## config.mk

```make
export PLATFORM = asap7
export DESIGN_NAME = x_pattern_gen
export DESIGN_NICKNAME = d
export VERILOG_FILES = /design/src/rtl/x_pattern_gen_pkg.sv /design/src/rtl/x_pattern_gen_seg_table.sv /design/src/rtl/x_pattern_gen.sv
export SDC_FILE = /design/constraint.sdc
export NUM_CORES = 1
export LEC_CHECK = 0
export BUFFER_PORTS_ARGS = -buffer_cell BUFx4_ASAP7_75t_R
export CAP_MARGIN = 10
export CORE_UTILIZATION = 50
export CORNER = TC
export CTS_BUF_LIST = BUFx8_ASAP7_75t_R
export DETAILED_ROUTE_END_ITERATION = 7
export GPL_TIMING_DRIVEN = 0
export HOLD_SLACK_MARGIN = 12.0
export PLACE_DENSITY = 0.76
export RECOVER_POWER = 50
export SKIP_CTS_REPAIR_TIMING = 1
export SLEW_MARGIN = 20
export SYNTH_ARGS = -nofsm -noshare
export SYNTH_HDL_FRONTEND = slang
export SYNTH_SLANG_ARGS = --single-unit
```

## constraint.sdc

```tcl
# times in ps, capacitances in fF
create_clock -name clock -period 560 [get_ports clock]
set_input_delay 28 -clock clock [delete_from_list [all_inputs] [get_ports clock]]
set_output_delay 28 -clock clock [all_outputs]
set_load 5 [all_outputs]
```

## src/rtl/x_pattern_gen_pkg.sv

```systemverilog
// Shared definitions for the x stimulus sequencer: default table geometry
// and the sequencer state encoding.
package x_pattern_gen_pkg;

  localparam int AW_DEF    = 3;
  localparam int LEN_W_DEF = 8;

  typedef enum logic {
    ST_IDLE = 1'b0,
    ST_RUN  = 1'b1
  } state_t;

endpackage

```

## src/rtl/x_pattern_gen_seg_table.sv

```systemverilog
// Segment table: NSEG entries of (level, length) with one write port and two
// read ports (entry 0 for (re)starts, an arbitrary entry for the next segment).
module x_pattern_gen_seg_table
  import x_pattern_gen_pkg::*;
#(
  parameter int AW    = AW_DEF,
  parameter int LEN_W = LEN_W_DEF
) (
  input  logic             clock,
  input  logic             reset,
  input  logic             wr_en,
  input  logic [AW-1:0]    wr_addr,
  input  logic             wr_level,
  input  logic [LEN_W-1:0] wr_len,
  input  logic [AW-1:0]    rd_addr,
  output logic             first_level,
  output logic [LEN_W-1:0] first_len,
  output logic             rd_level,
  output logic [LEN_W-1:0] rd_len
);

  localparam int NSEG = 1 << AW;

  logic             levels [NSEG];
  logic [LEN_W-1:0] lens   [NSEG];

  always_ff @(posedge clock or posedge reset) begin
    if (reset) begin
      for (int i = 0; i < NSEG; i++) begin
        levels[i] <= 1'b0;
        lens[i]   <= '0;
      end
    end else if (wr_en) begin
      levels[wr_addr] <= wr_level;
      lens[wr_addr]   <= wr_len;
    end
  end

  // Reads see the registered contents, so a same-cycle write is not visible yet.
  assign first_level = levels[0];
  assign first_len   = lens[0];
  assign rd_level    = levels[rd_addr];
  assign rd_len      = lens[rd_addr];

endmodule

```

## src/rtl/x_pattern_gen.sv

```systemverilog
// Programmable stimulus sequencer: plays a table of (level, length) segments
// cycle-accurately on x, optionally looping until aborted.
module x_pattern_gen
  import x_pattern_gen_pkg::*;
#(
  parameter int   AW     = AW_DEF,
  parameter int   LEN_W  = LEN_W_DEF,
  parameter logic IDLE_X = 1'b0
) (
  input  logic             clock,
  input  logic             reset,
  input  logic             wr_en,
  input  logic [AW-1:0]    wr_addr,
  input  logic             wr_level,
  input  logic [LEN_W-1:0] wr_len,
  input  logic             start,
  input  logic             loop,
  input  logic             abort,
  output logic             x,
  output logic             busy,
  output logic             done,
  output logic [AW-1:0]    seg_idx
);

  localparam logic [AW-1:0]    LAST_IDX = AW'((1 << AW) - 1);
  localparam logic [AW-1:0]    IDX_ONE  = AW'(1);
  localparam logic [LEN_W-1:0] LEN_ONE  = LEN_W'(1);

  state_t           state;
  logic [LEN_W-1:0] cnt;
  logic             loop_q;
  logic [AW-1:0]    next_idx;
  logic             first_level;
  logic [LEN_W-1:0] first_len;
  logic             next_level;
  logic [LEN_W-1:0] next_len;
  logic             seq_end;

  assign next_idx = seg_idx + IDX_ONE;
  // The last entry never wraps into entry 0; a zero length also ends the sequence.
  assign seq_end  = (seg_idx == LAST_IDX) || (next_len == '0);

  x_pattern_gen_seg_table #(
    .AW    (AW),
    .LEN_W (LEN_W)
  ) u_table (
    .clock       (clock),
    .reset       (reset),
    .wr_en       (wr_en && !busy),
    .wr_addr     (wr_addr),
    .wr_level    (wr_level),
    .wr_len      (wr_len),
    .rd_addr     (next_idx),
    .first_level (first_level),
    .first_len   (first_len),
    .rd_level    (next_level),
    .rd_len      (next_len)
  );

  always_ff @(posedge clock or posedge reset) begin
    if (reset) begin
      state   <= ST_IDLE;
      x       <= IDLE_X;
      busy    <= 1'b0;
      done    <= 1'b0;
      seg_idx <= '0;
      cnt     <= '0;
      loop_q  <= 1'b0;
    end else begin
      done <= 1'b0;
      if (abort) begin
        state   <= ST_IDLE;
        x       <= IDLE_X;
        busy    <= 1'b0;
        seg_idx <= '0;
        cnt     <= '0;
      end else begin
        case (state)
          ST_IDLE: begin
            if (start) begin
              if (first_len != '0) begin
                state   <= ST_RUN;
                x       <= first_level;
                cnt     <= first_len - LEN_ONE;
                seg_idx <= '0;
                busy    <= 1'b1;
                loop_q  <= loop;
              end else begin
                done <= 1'b1;
              end
            end
          end
          ST_RUN: begin
            if (cnt != '0) begin
              cnt <= cnt - LEN_ONE;
            end else if (!seq_end) begin
              seg_idx <= next_idx;
              x       <= next_level;
              cnt     <= next_len - LEN_ONE;
            end else if (loop_q) begin
              seg_idx <= '0;
              x       <= first_level;
              cnt     <= first_len - LEN_ONE;
            end else begin
              state   <= ST_IDLE;
              x       <= IDLE_X;
              busy    <= 1'b0;
              done    <= 1'b1;
              seg_idx <= '0;
            end
          end
          default: state <= ST_IDLE;
        endcase
      end
    end
  end

endmodule
```

==> flow_summary_export.csv, run 1 <==
group,metric,value,unit
status,status,"complete, no violations",
detailed_routing,dr_total_vias,5577,
power_and_ir_drop,p_total,0.000584,W
grt,grt_use_m3,0.192,
yosys,yosys_most_used_dff,"DFFASRHQNx1",
clock_network,cts_tree,"built",
critical_path,slowest_stage,"DFFASRHQNx1",
critical_path,critPathLaunchType,"flop",
layout,final_nets,686,
grt,track_usage,0.0994,
floorplanning,initial_utilization,0.511,
grt,grt_pass1_vias,4841,
clock_network,clkLatencyLatePin,55,ps
placement,pre_cts_ws,70.1,ps
grt,grt_max_degree,39,
placement,port_buffers,22,
detailed_routing,routedWlPerCell,2.19,microns
yosys,ys_ff_latch,88,
placement,gp_congestion,0.599,
min_path,hold_path_depth,2,
floorplanning,io_pins,24,
yosys,yosysWarnings,1,
sta,fmax,2000,MHz
sta,worst_slew_pin_slew,176,ps
sta,post-route-min-period,499,ps
clock_network,ctsHtreeMaxLevel,3,
yosys,synth_top_area_cell,"DFFASRHQNx1",
yosys,synth_top_cells_by_count,"DFFASRHQNx1, NAND2x1, OA21x2, INVx1, AND3x1",
layout,regArea,33.4,sq um
power_and_ir_drop,total_leakage_power,63.0,nW
critical_path,end_kind,"flop",
floorplanning,die_area,206,sq um
power_and_ir_drop,peakVddDrop,0.00178,V
sta,tns,0,ps
layout,multi_input_area,38.1,sq um
floorplanning,fp.coreArea,150,sq um
layout,fillCellCount,788,
critical_path,critPathTopFamily,"compound AO/OA/AOI/OAI gates",
sta,fin_ws,61.2,ps
clock_network,clock_path_buffers,2,
detailed_routing,routed_via_density,7.32,
critical_path,max_stage_delay,83,ps
sta,post-route-period-util,0.891,
placement,dp_hpwl,1250,microns
sta,slew_headroom,0.451,
layout,antenna_cells,0,
clock_network,clockRootBuffer,"BUFx8",
layout,utilization,0.588,
critical_path,crit_required,597,ps
min_path,hold_end,"u_table.levels[1]$_DFFE_PP0P_",
yosys,ys_top_cells_by_area,"DFFASRHQNx1, OA21x2, NAND2x1, AND3x1, OR3x1",
critical_path,cp.arrival,536,ps
critical_path,cp_max_fo,10,
layout,drive_above_1_share,0.333,
yosys,synth_top_area_share,0.437,
run,maxCapViolCount,0,
critical_path,path_class,"reg -> reg",
detailed_routing,drt_wl_total,1670,microns
min_path,hold_class,"in -> reg",
grt,grtUsagem4,0.0234,
critical_path,setup.worst_path.start,"seg_idx[0]$_DFFE_PP0P_",
power_and_ir_drop,power_density,6640,nW/um^2
min_path,min_from,"wr_level",
yosys,async_flop_share,1.00,
floorplanning,chipHeight,14.4,microns
critical_path,path_cells,"BUFx6f -> NOR3x2 -> NOR2x1 -> OA33x2 -> AO221x1 -> OR5x1 -> BUFx3 -> AO21x2 -> NAND2x1 -> AO21x1 -> AO211x2",
critical_path,r2r-start,"seg_idx[0]$_DFFE_PP0P_",
yosys,synth-seq-area-share,0.437,
sta,holdWs,14.2,ps
sta,setup_viol,0,
floorplanning,rows,45,
detailed_routing,first_pass_iters,3,
grt,grt_pass1_wl,2600,microns
critical_path,reg2reg_setup_slack,61,ps
detailed_routing,first_iter_violations,229,
critical_path,timing.rr.end,"cnt[5]$_DFFE_PP0P_",
layout,area_growth,15.0,%
grt,gr-total-overflow,0,
clock_network,cts_made_buffers,9,
sta,hold_violations,0,
yosys,synth_most_common_cell,"DFFASRHQNx1",
floorplanning,die_width,14.4,microns
sta,fin_skew,3.96,ps
yosys,syn_inst,536,
critical_path,critPathBufInv,2,
detailed_routing,ant_nets,0,
clock_network,path_clk_slew,18,ps
clock_network,clkSinkCount,88,
critical_path,worstRegToRegCells,11,
yosys,synth.distinct_cells,37,
detailed_routing,remaining_drc_errors,0,
yosys,avgSynthCellArea,0.143,sq um
sta,rsz0062_at_grt,"no",
yosys,netlist_area,76.4,sq um
grt,grt_use_m2,0.246,
sta,slew_violations,0,
grt,busiest_layer,"M2",
==> layer usage <==
| metal | wire [microns] | vias up |
|---|---|---|
| M4 | 203 | 25 |
| M5 | 29 | 0 |
| M7 | 0 | - |
| M1 | - | 2024 |
| M3 | 810 | 399 |
| M6 | 0 | 0 |
| M2 | 623 | 3129 |
==> kinds of logic after synthesis <==
logic type	synth area share
AO/OA/AOI/OAI	0.242
XOR/XNOR	0.0315
buffers and inverters	0.0645
flip-flops	0.437
other	0.000572
AND/OR/NAND/NOR	0.225
==> where the power goes <==
| group | leakage [nW] | total, W | switching, W | internal, W |
|---|---|---|---|---|
| combinational | 44.2 | 0.000200 | 0.0000860 | 0.000114 |
| clock | 2.46 | 0.000121 | 0.0000634 | 0.0000575 |
| sequential | 16.4 | 0.000263 | 0.0000392 | 0.000224 |
==> per-stage QoR <==
step	area [sq um]	cells
floorplan	80.2	623
global placement	85.1	735
detailed placement	85.8	737
CTS	87.7	752
global route	87.9	762
finish	87.9	762
==> area by class of cell <==
type | instances | share of cell area
clock buffer | 9 | 0.0179
clock inverter | 6 | 0.00398
inverter | 42 | 0.0211
tie | 88 | 0.0438
tap | 90 | 0.0299
sequential | 88 | 0.380
timing repair buffer | 34 | 0.0355
multi-input combinational | 372 | 0.433
buffer | 33 | 0.0350
==> worst register-to-register path, delay by kind of cell, from the launching register on <==
kind            cells  stage delay (ps)
compound gates      5              195
buf+inv             2               62
flops               1               83
simple gates        4              143
==> flip-flops by register name, summed over array words and instances, names as in the netlist <==
register             count
busy                     1
cnt                      8
done                     1
loop_q                   1
seg_idx                  3
state                    1
u_table.first_len        8
u_table.first_level      1
u_table.lens            56
u_table.levels           7
x                        1
==> worst max-delay path by stage <==
stage                                     to  slack (ps)  cells after the start
after detailed placement  cnt[5]$_DFFE_PP0P_          70                     11
after global routing      cnt[5]$_DFFE_PP0P_          48                     11
after global placement    cnt[5]$_DFFE_PP0P_          70                     11
after CTS                 cnt[5]$_DFFE_PP0P_          67                     11
final                     cnt[5]$_DFFE_PP0P_          61                     11
after floorplan           cnt[5]$_DFFE_PP0P_         112                     11
==> layout by cell type, fill, tap and decap left out, types with 8 or more instances in the layout <==
master	Yosys	final
OAI22x1	8	8
AND3x1	34	34
BUFx2	27	39
TIEHIx1	1	88
OA21x2	82	82
OR3x1	28	28
DFFASRHQNx1	88	88
BUFx4	0	22
AND2x2	16	16
AO21x1	27	27
BUFx8	0	9
AND4x1	8	8
INVx1	41	43
XNOR2x2	14	14
NAND2x1	82	82
OA211x2	13	13
No activity file was read; power rests on OpenSTA's default activity.
==> inputs of run 2 (changes only) <==
--- a/config.mk
+++ b/config.mk
@@ -6,7 +6,6 @@
 export NUM_CORES = 1
 export LEC_CHECK = 0
 export BUFFER_PORTS_ARGS = -buffer_cell BUFx4_ASAP7_75t_R
-export CAP_MARGIN = 10
 export CORE_UTILIZATION = 50
 export CORNER = TC
 export CTS_BUF_LIST = BUFx8_ASAP7_75t_R
==> constraint.sdc (replaced) <==
# times in ps, capacitances in fF
create_clock -name clock -period 510 [get_ports clock]
set_input_delay 25.5 -clock clock [delete_from_list [all_inputs] [get_ports clock]]
set_output_delay 25.5 -clock clock [all_outputs]
set_load 5 [all_outputs]
==> flow_summary_export.csv, run 2 (same netlist as run 1, synthesis figures left out) <==
group,metric,value,unit
layout,utilization,0.591,
critical_path,cp.arrival,527,ps
power_and_ir_drop,total_leakage_power,63.6,nW
critical_path,path_depth,11,
power_and_ir_drop,power_density,7270,nW/um^2
floorplanning,die_width,14.4,microns
floorplanning,io_pins,24,
sta,post-route-period-util,0.961,
critical_path,cp_max_fo,10,
critical_path,slowest_stage,"DFFASRHQNx1",
clock_network,cts_tree,"built",
layout,drive_above_1_share,0.339,
detailed_routing,remaining_drc_errors,0,
sta,fin_skew,4.25,ps
clock_network,ctsHtreeMaxLevel,3,
sta,rsz0062_at_grt,"no",
clock_network,clock_path_buffers,2,
status,status,"complete, no violations",
placement,dp_hpwl,1250,microns
floorplanning,rows,45,
layout,area_growth,15.6,%
layout,top_register,"u_table.lens",
power_and_ir_drop,peakVddDrop,0.00200,V
grt,track_usage,0.0994,
critical_path,critPathLaunchType,"flop",
placement,gp_congestion,0.599,
grt,grt_pass1_wl,2600,microns
placement,port_buffers,22,
critical_path,path_cells,"BUFx6f -> NOR3x2 -> NOR2x1 -> OA33x2 -> AO221x1 -> OR5x1 -> BUFx3 -> AO21x2 -> NAND2x1 -> AO21x1 -> AO211x2",
sta,slew_violations,0,
sta,fin_ws,19.9,ps
critical_path,reg2reg_setup_slack,20,ps
run,maxCapViolCount,0,
floorplanning,die_area,206,sq um
critical_path,timing.rr.end,"cnt[5]$_DFFE_PP0P_",
critical_path,worstRegToRegCells,11,
sta,fmax,2040,MHz
placement,pre_cts_ws,20.1,ps
clock_network,clkLatencyLatePin,56,ps
detailed_routing,drt_wl_total,1670,microns
critical_path,setup.worst_path.start,"seg_idx[0]$_DFFE_PP0P_",
layout,largest_register_ffs,56,
critical_path,path_class,"reg -> reg",
min_path,hold_class,"in -> reg",
critical_path,critPathBufInv,2,
detailed_routing,ant_nets,0,
clock_network,cts_made_buffers,9,
detailed_routing,routedWlPerCell,2.18,microns
layout,final_nets,692,
layout,final_cells,768,
clock_network,path_clk_slew,17,ps
layout,mostFrequentLayoutCells,"DFFASRHQNx1, TIEHIx1, NAND2x1, OA21x2",
sta,post-route-min-period,490,ps
sta,hold_violations,0,
detailed_routing,routed_via_density,7.42,
floorplanning,chipHeight,14.4,microns
floorplanning,fp.coreArea,150,sq um
critical_path,max_stage_delay,75,ps
power_and_ir_drop,p_total,0.000643,W
sta,setup_viol,0,
grt,gr-total-overflow,0,
critical_path,critPathTopFamily,"compound AO/OA/AOI/OAI gates",
min_path,hold_path_depth,4,
grt,grt_pass1_vias,4841,
critical_path,crit_required,547,ps
critical_path,worstSetupEndpoint,"cnt[5]$_DFFE_PP0P_",
sta,slew_headroom,0.455,
floorplanning,initial_utilization,0.511,
detailed_routing,dr_total_vias,5698,
clock_network,clkSinkCount,88,
detailed_routing,first_iter_violations,245,
placement,dp.cells,737,
detailed_routing,first_pass_iters,4,
critical_path,r2r-start,"seg_idx[0]$_DFFE_PP0P_",
clock_network,clockRootBuffer,"BUFx8",
sta,worst_slew_pin_slew,174,ps
layout,antenna_cells,0,
grt,grt_max_degree,39,
sta,tns,0,ps
critical_path,end_kind,"flop",
## run 2: cell type report
cell class | count | area [sq um]
Clock buffer | 9 | 1.57
Multi-Input combinational cell | 372 | 38.1
Fill cell | 787 | 61.2
Clock inverter | 6 | 0.350
Timing Repair Buffer | 40 | 3.59
Buffer | 33 | 3.08
Sequential cell | 88 | 33.4
Tap cell | 90 | 2.62
Inverter | 42 | 1.85
Tie cell | 88 | 3.85
## run 2: report_power, final
group	switching, W	leakage (nW)	internal, W
Combinational	0.0000950	44.7	0.000126
Clock	0.0000697	2.46	0.0000631
Sequential	0.0000429	16.4	0.000246
## run 2: metal layers
layer | routed length, microns | track usage
M6 | 0 | 0
M4 | 200 | 0.0234
M5 | 39 | 0.0242
M2 | 627 | 0.246
M3 | 807 | 0.192
M7 | 0 | 0
## run 2: through the flow
step	cell area [sq um]	hold WS, ps
after floorplan	80.2	34.3
after global placement	85.1	57.5
after detailed placement	85.8	46.1
after CTS	87.7	-15.2
after global routing	88.4	15.4
final	88.4	17.7
## run 2: how the worst min path moves through the flow
stage                       start                  to  slack (ps)
global placement    x$_DFFE_PP0P_       x$_DFFE_PP0P_          58
detailed placement          reset  cnt[0]$_DFFE_PP0P_          46
CTS                         reset  cnt[0]$_DFFE_PP0P_         -15
finish                      abort    busy$_DFFE_PP0P_          18
floorplan                   abort    busy$_DFFE_PP0P_          34
global route                abort    busy$_DFFE_PP0P_          15
## run 2: worst register-to-register path, stage delays in order (launching register included)
cell,delay [ps]
DFFASRHQNx1,75
BUFx6f,34
NOR3x2,22
NOR2x1,41
OA33x2,60
AO221x1,49
OR5x1,46
BUFx3,25
AO21x2,34
NAND2x1,35
AO21x1,30
AO211x2,24
==> inputs of run 3 (changes only) <==
==> constraint.sdc (replaced) <==
# times in ps, capacitances in fF
create_clock -name clock -period 510 [get_ports clock]
set_input_delay 76.5 -clock clock [delete_from_list [all_inputs] [get_ports clock]]
set_output_delay 76.5 -clock clock [all_outputs]
set_load 5 [all_outputs]
==> flow_summary_export.csv, run 3 (same netlist as run 1, synthesis figures left out) <==
group,metric,value,unit
sta,post-route-period-util,0.962,
detailed_routing,dr_total_vias,5599,
critical_path,cp.arrival,527,ps
layout,stdcell_area,87.3,sq um
placement,gp_congestion,0.599,
sta,rsz0062_at_grt,"no",
clock_network,clockRootBuffer,"BUFx8",
detailed_routing,route.m4.wl,206,microns
floorplanning,chipHeight,14.4,microns
clock_network,clkSinkCount,88,
placement,port_buffers,22,
floorplanning,rows,45,
sta,worst_slew_pin_slew,181,ps
clock_network,clock_path_buffers,2,
layout,antenna_cells,0,
power_and_ir_drop,p_total,0.000641,W
detailed_routing,ant_nets,0,
critical_path,cp_max_fo,10,
power_and_ir_drop,total_leakage_power,62.6,nW
sta,tns,0,ps
detailed_routing,wl_m3,805,microns
power_and_ir_drop,power_density,7340,nW/um^2
clock_network,clkLatencyLatePin,56,ps
layout,drive_above_1_share,0.325,
grt,grt_pass1_vias,4841,
floorplanning,die_area,206,sq um
detailed_routing,drt-m2-wl,622,microns
critical_path,path_cells,"BUFx6f -> NOR3x2 -> NOR2x1 -> OA33x2 -> AO221x1 -> OR5x1 -> BUFx3 -> AO21x2 -> NAND2x1 -> AO21x1 -> AO211x2",
sta,slew_violations,0,
clock_network,ctsHtreeMaxLevel,3,
detailed_routing,routedWlPerCell,2.21,microns
critical_path,critPathTopFamily,"compound AO/OA/AOI/OAI gates",
clock_network,cts_made_buffers,9,
floorplanning,io_pins,24,
critical_path,critPathLaunchType,"flop",
run,maxCapViolCount,0,
grt,grt_max_degree,39,
status,status,"complete, no violations",
floorplanning,fp.coreArea,150,sq um
layout,area_growth,14.3,%
power_and_ir_drop,peakVddDrop,0.00194,V
sta,fin_skew,4.06,ps
layout,top_register,"u_table.lens",
clock_network,path_clk_slew,17,ps
detailed_routing,first_pass_iters,3,
critical_path,end_kind,"flop",
sta,hold_violations,0,
grt,gr-total-overflow,0,
sta,setup_viol,0,
layout,fillCellCount,793,
layout,largest_register_ffs,56,
floorplanning,initial_utilization,0.511,
sta,fmax,2040,MHz
sta,slew_headroom,0.435,
sta,post-route-min-period,491,ps
grt,grt_pass1_wl,2600,microns
placement,dp_hpwl,1250,microns
critical_path,slowest_stage,"DFFASRHQNx1",
detailed_routing,drt_wl_total,1660,microns
clock_network,cts_tree,"built",
detailed_routing,first_iter_violations,215,
layout,final_nets,678,
detailed_routing,routed.top_layer,"M5",
grt,track_usage,0.0994,
critical_path,max_stage_delay,75,ps
critical_path,crit_required,547,ps
critical_path,path_class,"reg -> reg",
layout,mostFrequentLayoutCells,"DFFASRHQNx1, TIEHIx1, NAND2x1, OA21x2, INVx1",
detailed_routing,routed_via_density,7.43,
min_path,hold_class,"in -> reg",
placement,placed_area,85.8,sq um
detailed_routing,remaining_drc_errors,0,
critical_path,critPathBufInv,2,
floorplanning,die_width,14.4,microns
==> run 3: cell count changes in the layout (fill, tap and decap cells not counted), sizes merged <==
cell | previous run | this run
BUF | 82 | 68
==> run 3: final timing paths <==
kind                                   startpoint                            to  slack [ps]  depth (start not counted)
setup reg to reg           seg_idx[0]$_DFFE_PP0P_            cnt[5]$_DFFE_PP0P_          19                         11
max in group asynchronous                   reset  u_table.lens[18]$_DFFE_PP0P_         312                          3
hold reg to reg                     x$_DFFE_PP0P_                 x$_DFFE_PP0P_          57                          1
setup / recovery           seg_idx[0]$_DFFE_PP0P_            cnt[5]$_DFFE_PP0P_          19                         11
min in group asynchronous                   reset            cnt[3]$_DFFE_PP0P_          57                          2
hold / removal                               loop            loop_q$_DFFE_PP0P_          52                          2
==> run 3: area by class of cell <==
class,count,area (sq um),area share
inverter,42,1.85,0.0212
timing repair buffer,26,2.57,0.0294
clock buffer,9,1.57,0.0180
sequential,88,33.4,0.382
tie,88,3.85,0.0441
tap,90,2.62,0.0301
buffer,33,3.08,0.0352
clock inverter,6,0.350,0.00401
multi-input combinational,372,38.1,0.436
==> run 3: where the power goes <==
group          leakage [nW]  internal, W  switching (W)
clock                  2.46    0.0000632      0.0000700
sequential             16.4     0.000246      0.0000428
combinational          43.8     0.000125      0.0000945
total                  62.6     0.000434       0.000207
==> run 3: per-layer routing <==
layer | vias up | global-route usage
M4 | 28 | 0.0234
M1 | 2008 | -
M5 | 0 | 0.0242
M3 | 392 | 0.192
M7 | - | 0
M2 | 3171 | 0.246
M6 | 0 | 0
==> run 3: per-stage QoR <==
| stage | util | hold slack (ps) | instances | setup WS, ps |
|---|---|---|---|---|
| 5_1_grt | 0.584 | 49.6 | 754 | 9.45 |
| 2_1_floorplan | - | 55.2 | 623 | 61.9 |
| 6_report | 0.584 | 52.2 | 754 | 19.5 |
| 3_5_place_dp | 0.573 | 57.7 | 737 | 20.1 |
| 3_3_place_gp | 0.569 | 57.5 | 735 | 19.8 |
| 4_1_cts | 0.586 | 35.8 | 752 | 16.7 |
